### src/rtl/ascii_num_parser.sv
// Turns a raw UART byte stream into decimal integer tokens with end-of-line markers,
// buffered in a small FIFO because the byte source cannot be stalled.
module ascii_num_parser #(
   parameter int WIDTH      = 32,
   parameter int FIFO_DEPTH = 4
) (
   input  logic             clk,
   input  logic             rst,
   input  logic             in_valid,
   input  logic [7:0]       in_data,
   output logic             num_valid,
   input  logic             num_ready,
   output logic [WIDTH-1:0] num_value,
   output logic             num_has_val,
   output logic             num_eol,
   output logic             num_sat,
   output logic             dropped
);

   localparam int AW = $clog2(FIFO_DEPTH);
   localparam int CW = AW + 1;
   localparam int TW = WIDTH + 3;
   localparam logic [CW-1:0] FULL_CNT = CW'(FIFO_DEPTH);

   typedef enum logic {IDLE, DIGITS} state_t;

   state_t           state, state_next;
   logic [WIDTH-1:0] acc, acc_next;
   logic             sat, sat_next;
   logic             push;
   logic [TW-1:0]    tok;

   logic [TW-1:0]    mem [FIFO_DEPTH];
   logic [AW-1:0]    rd_ptr, wr_ptr;
   logic [CW-1:0]    count;
   logic             pop, push_ok, empty;
   logic [TW-1:0]    head;

   logic is_digit, is_lf, is_cr;

   // Multiply-accumulate one decimal digit; top bit flags overflow past WIDTH bits.
   function automatic logic [WIDTH:0] mac_sat(input logic [WIDTH-1:0] a, input logic [3:0] d);
      logic [WIDTH+3:0] wide;
      wide = {4'b0000, a} * (WIDTH+4)'(10) + {{WIDTH{1'b0}}, d};
      if (wide[WIDTH+3:WIDTH] != 4'd0)
         mac_sat = {1'b1, {WIDTH{1'b1}}};
      else
         mac_sat = {1'b0, wide[WIDTH-1:0]};
   endfunction

   assign is_digit = (in_data >= 8'h30) && (in_data <= 8'h39);
   assign is_lf    = (in_data == 8'h0A);
   assign is_cr    = (in_data == 8'h0D);

   always_ff @(posedge clk or posedge rst) begin
      if (rst) begin
         state <= IDLE;
         acc   <= '0;
         sat   <= 1'b0;
      end else begin
         state <= state_next;
         acc   <= acc_next;
         sat   <= sat_next;
      end
   end

   always_comb begin
      state_next = state;
      if (in_valid) begin
         if (is_digit)
            state_next = DIGITS;
         else if (!is_cr)
            state_next = IDLE;
      end
   end

   always_comb begin
      logic [WIDTH:0]   m;
      logic [WIDTH-1:0] acc_base;
      logic             sat_base;
      acc_next = acc;
      sat_next = sat;
      push     = 1'b0;
      tok      = '0;
      acc_base = (state == DIGITS) ? acc : '0;
      sat_base = (state == DIGITS) ? sat : 1'b0;
      m        = mac_sat(acc_base, in_data[3:0]);
      if (in_valid) begin
         if (is_digit) begin
            acc_next = m[WIDTH-1:0];
            sat_next = sat_base | m[WIDTH];
         end else if (is_lf) begin
            push     = 1'b1;
            tok      = (state == DIGITS) ? {sat, 1'b1, 1'b1, acc} : {1'b0, 1'b1, 1'b0, {WIDTH{1'b0}}};
            acc_next = '0;
            sat_next = 1'b0;
         end else if (!is_cr) begin
            push     = (state == DIGITS);
            tok      = {sat, 1'b0, 1'b1, acc};
            acc_next = '0;
            sat_next = 1'b0;
         end
      end
   end

   // Token FIFO: fullness is judged after a same-cycle pop, so a full FIFO can pop and push together.
   assign empty   = (count == '0);
   assign pop     = num_ready && !empty;
   assign push_ok = push && !((count == FULL_CNT) && !pop);

   always_ff @(posedge clk) begin
      if (push_ok)
         mem[wr_ptr] <= tok;
   end

   always_ff @(posedge clk or posedge rst) begin
      if (rst) begin
         rd_ptr  <= '0;
         wr_ptr  <= '0;
         count   <= '0;
         dropped <= 1'b0;
      end else begin
         if (push_ok)
            wr_ptr <= wr_ptr + AW'(1);
         if (pop)
            rd_ptr <= rd_ptr + AW'(1);
         count <= count + CW'(push_ok) - CW'(pop);
         if (push && !push_ok)
            dropped <= 1'b1;
      end
   end

   assign head        = empty ? '0 : mem[rd_ptr];
   assign num_valid   = !empty;
   assign num_value   = head[WIDTH-1:0];
   assign num_has_val = head[WIDTH];
   assign num_eol     = head[WIDTH+1];
   assign num_sat     = head[WIDTH+2];

endmodule
### config.mk
export PLATFORM = asap7
export DESIGN_NAME = ascii_num_parser
export DESIGN_NICKNAME = d
export VERILOG_FILES = /design/src/rtl/ascii_num_parser.sv
export SDC_FILE = /design/constraint.sdc
export NUM_CORES = 1
export LEC_CHECK = 0
export ABC_AREA = 1
export BUFFER_PORTS_ARGS = -buffer_cell BUFx2_ASAP7_75t_R
export CAP_MARGIN = 20
export CELL_PAD_IN_SITES_DETAIL_PLACEMENT = 1
export CELL_PAD_IN_SITES_GLOBAL_PLACEMENT = 1
export CORE_MARGIN = 0.5
export CORE_UTILIZATION = 35
export CORNER = BC
export DETAILED_ROUTE_END_ITERATION = 16
export PLACE_DENSITY = 0.69
export SETUP_SLACK_MARGIN = 30.0
export SLEW_MARGIN = 20
export SYNTH_ARGS = -nofsm -noshare
export SYNTH_HDL_FRONTEND = slang
export SYNTH_SLANG_ARGS = --single-unit
### constraint.sdc
# times in ps, capacitances in fF
create_clock -name clk -period 1371 [get_ports clk]
set_clock_uncertainty 20 [all_clocks]
set_input_delay 411.3 -clock clk [delete_from_list [all_inputs] [get_ports clk]]
set_output_delay 411.3 -clock clk [all_outputs]
set_load 5 [all_outputs]
==> results of run 1 <==
-- worst min-delay path by stage --
stage | to | cells after the start
detailed placement | mem[2][2] | 2
floorplan | mem[0][25] | 2
global route | mem[2][21] | 2
finish | mem[2][15] | 2
global placement | mem[2][12] | 2
CTS | mem[2][2] | 2
-- layout make-up --
| cell class | count | area (um2) |
|---|---|---|
| fillers | 3684 | 381 |
| multi-input cells | 1270 | 136 |
| flip-flops and latches | 182 | 56.7 |
| inverters | 288 | 12.7 |
| clock buffers | 25 | 8.05 |
| well taps | 182 | 5.31 |
| repair buffers | 61 | 4.69 |
| tie cells | 42 | 1.84 |
| clock inverters | 6 | 0.481 |
-- cells in the mapped netlist, drive strengths merged --
cell type / number / share of area (%)
AO21: 326 / 13
INV: 288 / 5.9
NOR2: 185 / 8.5
NAND2: 155 / 6.8
DFFHQN: 140 / 19
AND3: 139 / 5.7
AOI21: 112 / 6.1
OAI21: 104 / 5.7
XOR2: 93 / 7.0
BUF: 92 / 4.0
NOR3: 43 / 3.3
DFFASRHQN: 42 / 7.4
AND2: 37 / 1.5
XNOR2: 31 / 2.3
NAND3: 25 / 1.9
OA21: 6 / 0.29
FA: 4 / 0.38
AND4: 3 / 0.14
OR5: 2 / 0.11
AND5: 1 / 0.054
AOI211: 1 / 0.082
MAJ: 1 / 0.061
OA211: 1 / 0.054
OA22: 1 / 0.068
TIEHI: 1 / 0.020
-- per-layer routing --
layer | global-route usage, % | vias up | part of all wire [%]
M7 | 0 | - | 0
M6 | 0 | 0 | 0
M5 | 1.25 | 0 | 1.1
M4 | 1.11 | 61 | 4.9
M3 | 18.5 | 535 | 50
M2 | 22.8 | 8442 | 44
M1 | - | 5908 | -
-- flip-flops by register name (all words and copies together), names as in the netlist --
name and count:
acc 32, count 3, dropped 1, mem 140, rd_ptr 2, sat 1, state 1, wr_ptr 2
-- per-stage QoR --
stage               cell area, um2  utilization, %
finish                         226            37.2
global route                   226            37.2
CTS                            226            37.2
detailed placement             217            35.8
global placement               217            35.8
floorplan                      216               -
-- critical path, stage by stage --
cell	delay [ps]
BUFx2	11
INVx1	8
AND4x1	25
INVx1	6
OR5x1	89
AND2x2	44
AND3x1	14
NOR2x1	13
NOR2x1	23
AND3x1	17
BUFx3	34
INVx1	105
AO21x1	28
-- power by group through the flow --
stage	logic (uW)	registers, uW	clock network [uW]
2_1_floorplan	220	208	0
4_1_cts	277	204	263
3_3_place_gp	275	209	0
6_report	274	203	262
3_5_place_dp	276	209	0
5_1_grt	287	204	270
-- kinds of logic after synthesis --
group / share of synthesized area [%]
and+or+nand+nor: 28.1
AOI/OAI and AO/OA: 25.6
buffers and inverters: 9.98
DFF: 26.5
xor gates and xnor gates: 9.31
adders and majority gates: 0.443
other: 0.0204
==> flow_summary.json, run 1 <==
{
  "rsz0062_at_grt": "false",
  "wl_m4_um": 241,
  "dpl_worst_slack_ps": 486,
  "firstDrtPassIters": 6,
  "clk_pin_slew_ps": 11,
  "worst_pin_slew_ps": 243,
  "synth_seq_cells": 182,
  "cp-startpoint": "in_data[5]",
  "r2r_start": "state",
  "synth_cells": 1833,
  "wirelength_um": 4940,
  "antenna_left": 0,
  "io_buffer_count": 48,
  "maxCapViolCount": 0,
  "regToRegEndpoint": "acc[0]",
  "worstPathArrival_ps": 853,
  "intPower_uw": 482,
  "holdWs_ps": 25.6,
  "post-route-period-util_pct": 60.3,
  "worst_slack_ps": 545,
  "clockPowerShare_pct": 35.4,
  "r2r.worst_path.cells": 21,
  "setup_viol": 0,
  "layout_commonest_cell": "AO21x1",
  "final.setup.tns_ps": 0,
  "core_area_um2": 606,
  "p_sw_uw": 256,
  "fin_cells": 2056,
  "grt.total_usage_pct": 9.02,
  "nets": 1878,
  "grt_pass1_vias": 14315,
  "htree_num_levels": 4,
  "antenna_cells": 0,
  "cp-start-kind": "primary input",
  "critical_path_class": "primary input to flip-flop",
  "wl_m3_um": 2450,
  "start_util_pct": 35.3,
  "synth_area_per_cell_um2": 0.117,
  "pwr-share-seq_pct": 27.5,
  "ys_warn_count": 1,
  "power.density_nw_per_um2": 3270,
  "final_layout_size_suffix_gt1_share_pct": 17.3,
  "die_area_um2": 662,
  "area_growth_syn_to_layout_pct": 5.46,
  "cts_hold_buf": 0,
  "gp_congestion": 0.591,
  "reg2reg_slack_ps": 736,
  "seq_area_frac_synth_pct": 26.5,
  "power_uw": 739,
  "m2_length_um": 2190,
  "grt_first_pass_wirelength_um": 7700,
  "irDropWorstVdd_uv": 1370,
  "cts_buffers": 17,
  "die_height_um": 25.7,
  "synth.cell_area_um2": 214,
  "hp-start": "mem[2][15]",
  "hold_class": "flip-flop to flip-flop",
  "row_count": 91,
  "worstPathMaxFanout": 38,
  "cts.sinks": 182,
  "cts_tree": "done",
  "vias": 14946,
  "hpwl_um": 3640,
  "final_cell_mix": "326 x AO21x1, 279 x INVx1, 150 x NOR2x1, 140 x DFFHQNx1, 139 x AND3x1",
  "ios": 49,
  "route.detailed.drc": 0,
  "slew_headroom_pct": 24.1,
  "critPathRequiredTime_ps": 1397,
  "fin_crit_ps": 826,
  "clockBufferDepth": 2,
  "placed_cells": 2025,
  "drt-initial-drc-count": 240,
  "grt_max_degree": 75,
  "wl_per_cell_um": 2.40,
  "cts-resized-gates": 0,
  "viasPerCell": 7.27,
  "clk_latency_ps": 61,
  "fmax_ghz": 1.21,
  "final_hold_viol_count": 0,
  "synth.distinct_cells": 36,
  "slew_viol_final": 0,
  "endpoint": "mem[1][2]",
  "cts_setup_buffers": 0,
  "combPwrFrac_pct": 37.1,
  "critPathCaptureType": "flip-flop",
  "clock-root-buffer": "BUFx8",
  "status": "completed",
  "netSwitchingFraction_pct": 34.7,
  "die_x_um": 25.7,
  "overflow": 0,
  "p_leak_uw": 0.144
}
(Power assumes the default switching activity.)
==> inputs of run 2 (changes only) <==
==> constraint.sdc (replaced) <==
# times in ps, capacitances in fF
create_clock -name clk -period 790 [get_ports clk]
set_clock_uncertainty 20 [all_clocks]
set_input_delay 237 -clock clk [delete_from_list [all_inputs] [get_ports clk]]
set_output_delay 237 -clock clk [all_outputs]
set_load 5 [all_outputs]
==> run 2 against run 1 <==
Net effect: wire length up 3.3%; count of clock-buffer cells in the layout up 2; flip-flop and latch count stayed put; cell area hardly changed; sequential share of layout area barely moved; global-route usage increased by 0.30 points; die area did not move; largest power group unchanged; non-clock buffer count up 10; combinational power rose by 71%; utilization is essentially flat; highest routed layer unchanged; critical endpoint is now acc[2]; first-iteration DRC count down 0.83%.
==> flow_summary.json, run 2 (synthesized netlist as in run 1, its figures left out) <==
{
  "crit_chain": "BUFx2 > AND2x2 > FAx1 > NOR2x1 > INVx1 > AOI21x1 > NAND2x1 > NOR2x1 > NAND2x1 > AOI21x1 > NAND2x1 > NOR2x2 > NAND2x2 > NOR2x2 > NAND3x2 > NOR2x2 > NAND2x2 > NOR3x1 > OAI21x1 > BUFx6f > NOR3x1 > OAI21x1",
  "grt_max_degree": 103,
  "clock-root-buffer": "BUFx8",
  "firstDrtPassIters": 4,
  "core_area_um2": 606,
  "viasPerCell": 7.37,
  "power.density_nw_per_um2": 5400,
  "final_area_um2": 226,
  "cts_tree": "done",
  "hpwl_um": 3730,
  "cp-start-kind": "primary input",
  "grt_first_pass_wirelength_um": 7910,
  "cts_setup_buffers": 0,
  "final_layout_size_suffix_gt1_share_pct": 17.8,
  "row_count": 91,
  "n_fill_cell": 3687,
  "largest_reg_flops": 140,
  "setup_viol": 0,
  "holdWs_ps": 25.6,
  "cts.sinks": 182,
  "overflow": 0,
  "die_height_um": 25.7,
  "route.detailed.drc": 0,
  "gp_congestion": 0.563,
  "final_util_pct": 37.2,
  "clk_latency_ps": 62,
  "ios": 49,
  "maxCapViolCount": 0,
  "vias": 15244,
  "fin_cells": 2067,
  "htree_num_levels": 4,
  "critPathCaptureType": "flip-flop",
  "reg2reg_slack_ps": 187,
  "clk_pin_slew_ps": 10,
  "wl_per_cell_um": 2.47,
  "grt_pass1_vias": 14632,
  "nets": 1888,
  "irDropWorstVdd_uv": 3050,
  "clockBufferDepth": 2,
  "die_x_um": 25.7,
  "critPathRequiredTime_ps": 811,
  "regMostFlops": "mem",
  "layout_commonest_cell": "AO21x1",
  "drt-initial-drc-count": 238,
  "wirelength_um": 5100,
  "multi_input_area_um2": 136,
  "worstPathMaxFanout": 18,
  "status": "completed",
  "worstPathArrival_ps": 635,
  "placed_cells": 2035,
  "final-seq-area_um2": 56.7,
  "rsz0062_at_grt": "false",
  "cts_hold_buf": 0,
  "antenna_left": 0,
  "fmax_ghz": 1.63,
  "postPlaceCellArea_um2": 218,
  "critical_path_class": "primary input to flip-flop",
  "start_util_pct": 35.3,
  "post-route-period-util_pct": 77.7,
  "cp_slowest_cell": "OAI21x1",
  "grt.total_usage_pct": 9.32,
  "die_area_um2": 662,
  "fin_crit_ps": 614,
  "worst_pin_slew_ps": 190,
  "cts-resized-gates": 0,
  "slew_viol_final": 0,
  "io_buffer_count": 48,
  "reg_top3": "mem x140, acc x32, count x3",
  "final_cell_mix": "326 x AO21x1, 279 x INVx1, 150 x NOR2x1, 140 x DFFHQNx1, 139 x AND3x1",
  "hold_class": "flip-flop to flip-flop",
  "p_leak_uw": 0.144,
  "slew_headroom_pct": 40.5,
  "cts_buffers": 17,
  "final_hold_viol_count": 0,
  "cpPeakStageDelay_ps": 45,
  "area_growth_syn_to_layout_pct": 5.37,
  "antenna_cells": 0,
  "final.setup.tns_ps": 0
}
[run 2: path summary, 6_finish.rpt]
check / start / endpoint / cells past startpoint
max: in_data[1] / acc[2] / 22
min: mem[2][26] / mem[2][26] / 2
max reg2reg: state / acc[2] / 20
min reg2reg: mem[2][26] / mem[2][26] / 2
max in group asynchronous: rst / count[1] / 3
min in group asynchronous: rst / acc[0] / 3
[run 2: metrics by stage]
stage               setup WS [ps]  power (uW)
finish                        176        1220
detailed placement            124         836
global placement              126         834
floorplan                     210         742
CTS                           182        1230
global route                  164        1250
[run 2: final cells by class]
| type | instances | area share, % |
|---|---|---|
| clock buffer | 27 | 3.07 |
| inverter | 288 | 5.64 |
| sequential | 182 | 25.2 |
| multi-input combinational | 1270 | 60.3 |
| tap | 182 | 2.35 |
| tie | 42 | 0.815 |
| clock inverter | 5 | 0.181 |
| timing repair buffer | 71 | 2.52 |
[run 2: layer usage]
layer / vias up / wire length [um] / GRT usage, %
M1: 5927 / - / -
M2: 8725 / 2210 / 23.3
M3: 533 / 2550 / 19.3
M4: 59 / 282 / 1.02
M5: 0 / 57 / 1.43
M6: 0 / 0 / 0
M7: - / 0 / 0
[run 2: worst max-delay path, delay by kind of cell]
kind	cells	cell delay, ps
AOI/OAI and AO/OA	4	78
adders and majority gates	1	29
and+or+nand+nor	14	215
buffers and inverters	3	58
[run 2: power by group]
part | switching, uW | internal, uW | total, uW | leakage (uW)
logic | 278 | 190 | 468 | 0.109
registers | 12.1 | 341 | 353 | 0.0272
clock network | 147 | 250 | 398 | 0.00712
==> inputs of run 3 (changes only) <==
==> constraint.sdc (replaced) <==
# times in ps, capacitances in fF
create_clock -name clk -period 580 [get_ports clk]
set_clock_uncertainty 20 [all_clocks]
set_input_delay 174 -clock clk [delete_from_list [all_inputs] [get_ports clk]]
set_output_delay 174 -clock clk [all_outputs]
set_load 5 [all_outputs]
==> run 3 against run 2 <==
Net effect: utilization increased by 0.22 points; die area unchanged; cell area increased by 0.58%; clock power increased by 37%; count of clock-buffer cells in the layout increased by 5.
==> flow_summary.json, run 3 (synthesized netlist as in run 1, its figures left out) <==
{
  "status": "completed",
  "die_x_um": 25.7,
  "cpPeakStageDelay_ps": 72,
  "wirelength_um": 5080,
  "slew_viol_final": 0,
  "p_leak_uw": 0.146,
  "cts_setup_buffers": 0,
  "critical_path_buf_inv_count": 2,
  "n_fill_cell": 3718,
  "irDropWorstVdd_uv": 4950,
  "critical_path_class": "flip-flop to flip-flop",
  "vias": 15086,
  "largest_reg_flops": 140,
  "clock-root-buffer": "BUFx8",
  "die_height_um": 25.7,
  "fmax_ghz": 1.92,
  "rsz0062_at_grt": "false",
  "antenna_cells": 0,
  "drt-initial-drc-count": 192,
  "start_util_pct": 35.3,
  "clk_latency_ps": 61,
  "final_cell_mix": "326 x AO21x1, 279 x INVx1, 150 x NOR2x1, 140 x DFFHQNx1, 139 x AND3x1",
  "cts_tree": "done",
  "final-seq-area_um2": 56.7,
  "crit_family": "simple AND/OR/NAND/NOR gates",
  "power.density_nw_per_um2": 7340,
  "reg_top3": "mem x140, acc x32, count x3",
  "p_sw_uw": 589,
  "route.detailed.drc": 0,
  "firstDrtPassIters": 3,
  "regMostFlops": "mem",
  "critPathCaptureType": "flip-flop",
  "final_hold_viol_count": 0,
  "setup_viol": 0,
  "pwr-share-seq_pct": 28.9,
  "antenna_left": 0,
  "wl_per_cell_um": 2.45,
  "final_layout_size_suffix_gt1_share_pct": 18.3,
  "grt.total_usage_pct": 9.30,
  "core_area_um2": 606,
  "critPathRequiredTime_ps": 602,
  "cts-resized-gates": 0,
  "overflow": 0,
  "io_buffer_count": 48,
  "worstPathMaxFanout": 15,
  "holdWs_ps": 25.5,
  "cp_slowest_cell": "DFFASRHQNx1",
  "crit_chain": "NOR2x1 > NAND2x1 > NAND2x1 > FAx1 > INVx1 > OAI21x1 > OAI21x1 > AOI21x1 > OAI21x1 > NAND2x2 > XOR2x2 > NOR2x1 > NAND2x2 > NOR2x2 > NAND2x2 > NOR3x1 > OAI21x1 > BUFx6f > NOR3x1 > OAI21x1",
  "die_area_um2": 662,
  "maxCapViolCount": 0,
  "cp-start-kind": "flip-flop",
  "viasPerCell": 7.26,
  "layout_commonest_cell": "AO21x1",
  "fin_crit_ps": 521,
  "grt_pass1_vias": 14594,
  "cts_hold_buf": 0,
  "hold_class": "flip-flop to flip-flop",
  "combPwrFrac_pct": 38.3,
  "ios": 49,
  "row_count": 91,
  "slew_headroom_pct": 34.8,
  "grt_first_pass_wirelength_um": 7880,
  "clockBufferDepth": 2,
  "hpwl_um": 3730,
  "clockPowerShare_pct": 32.8,
  "final.setup.tns_ps": 0,
  "htree_num_levels": 4,
  "worst_pin_slew_ps": 208,
  "cts.sinks": 182,
  "multi_input_area_um2": 136,
  "nets": 1898,
  "clk_pin_slew_ps": 11,
  "post-route-period-util_pct": 89.8,
  "grt_max_degree": 72,
  "cts_buffers": 17,
  "intPower_uw": 1070,
  "area_growth_syn_to_layout_pct": 5.98,
  "gp_congestion": 0.554,
  "crit_top_cell": "OAI21x1",
  "netSwitchingFraction_pct": 35.4,
  "worstPathArrival_ps": 542
}
[run 3: stage by stage]
step / worst slack, ps / total power [uW] / std cells / utilization [%] / cell area (um2)
after detailed placement: 18.4 / 1140 / 2045 / 36.2 / 219
after global placement: 21.3 / 1130 / 2045 / 36.2 / 219
after CTS: 55.7 / 1680 / 2077 / 37.4 / 227
after floorplan: 63.1 / 1010 / 1874 / - / 216
after global routing: 36.7 / 1710 / 2077 / 37.4 / 227
final: 59.4 / 1660 / 2077 / 37.4 / 227
[run 3: path summary, 6_finish.rpt]
kind | to | start | depth (start not counted) | slack [ps]
worst max register to register | acc[23] | state | 20 | 59
worst min register to register | mem[1][25] | mem[1][25] | 2 | 25
max in group asynchronous | count[1] | rst | 3 | 381
worst min-delay path | mem[1][25] | mem[1][25] | 2 | 25
worst max-delay path | acc[23] | state | 20 | 59
min in group asynchronous | state | rst | 3 | 114
[run 3: cell type report]
cell class	instances	share of cell area [%]
multi-input combinational	1270	59.9
timing repair buffer	81	3.05
sequential	182	25.0
tie	42	0.810
clock buffer	32	3.27
tap	182	2.34
inverter	288	5.61
[run 3: worst register-to-register path: cells and delay by family, from the launching register on]
kind | cells | stage delay, ps
adder cells (fa/ha/maj) | 1 | 35
AO/OA/AOI/OAI | 6 | 98
XOR/XNOR | 1 | 34
AND/OR/NAND/NOR | 10 | 198
flip-flops | 1 | 72
buffers and inverters | 2 | 46
[run 3: power groups by stage]
stage / sequential, uW / clock (uW) / combinational, uW
after detailed placement: 494 / 0 / 644
after global placement: 493 / 0 / 642
final: 481 / 545 / 638
after global routing: 482 / 564 / 667
after CTS: 482 / 551 / 645
after floorplan: 491 / 0 / 520
[run 3: metal layers]
layer / global-route usage, % / wire length, um / vias up
M4: 1.11 / 260 / 47
M3: 19.4 / 2540 / 526
M7: 0 / 0 / -
M5: 1.31 / 51 / 2
M2: 23.0 / 2230 / 8563
M1: - / - / 5948
M6: 0 / 0 / 0
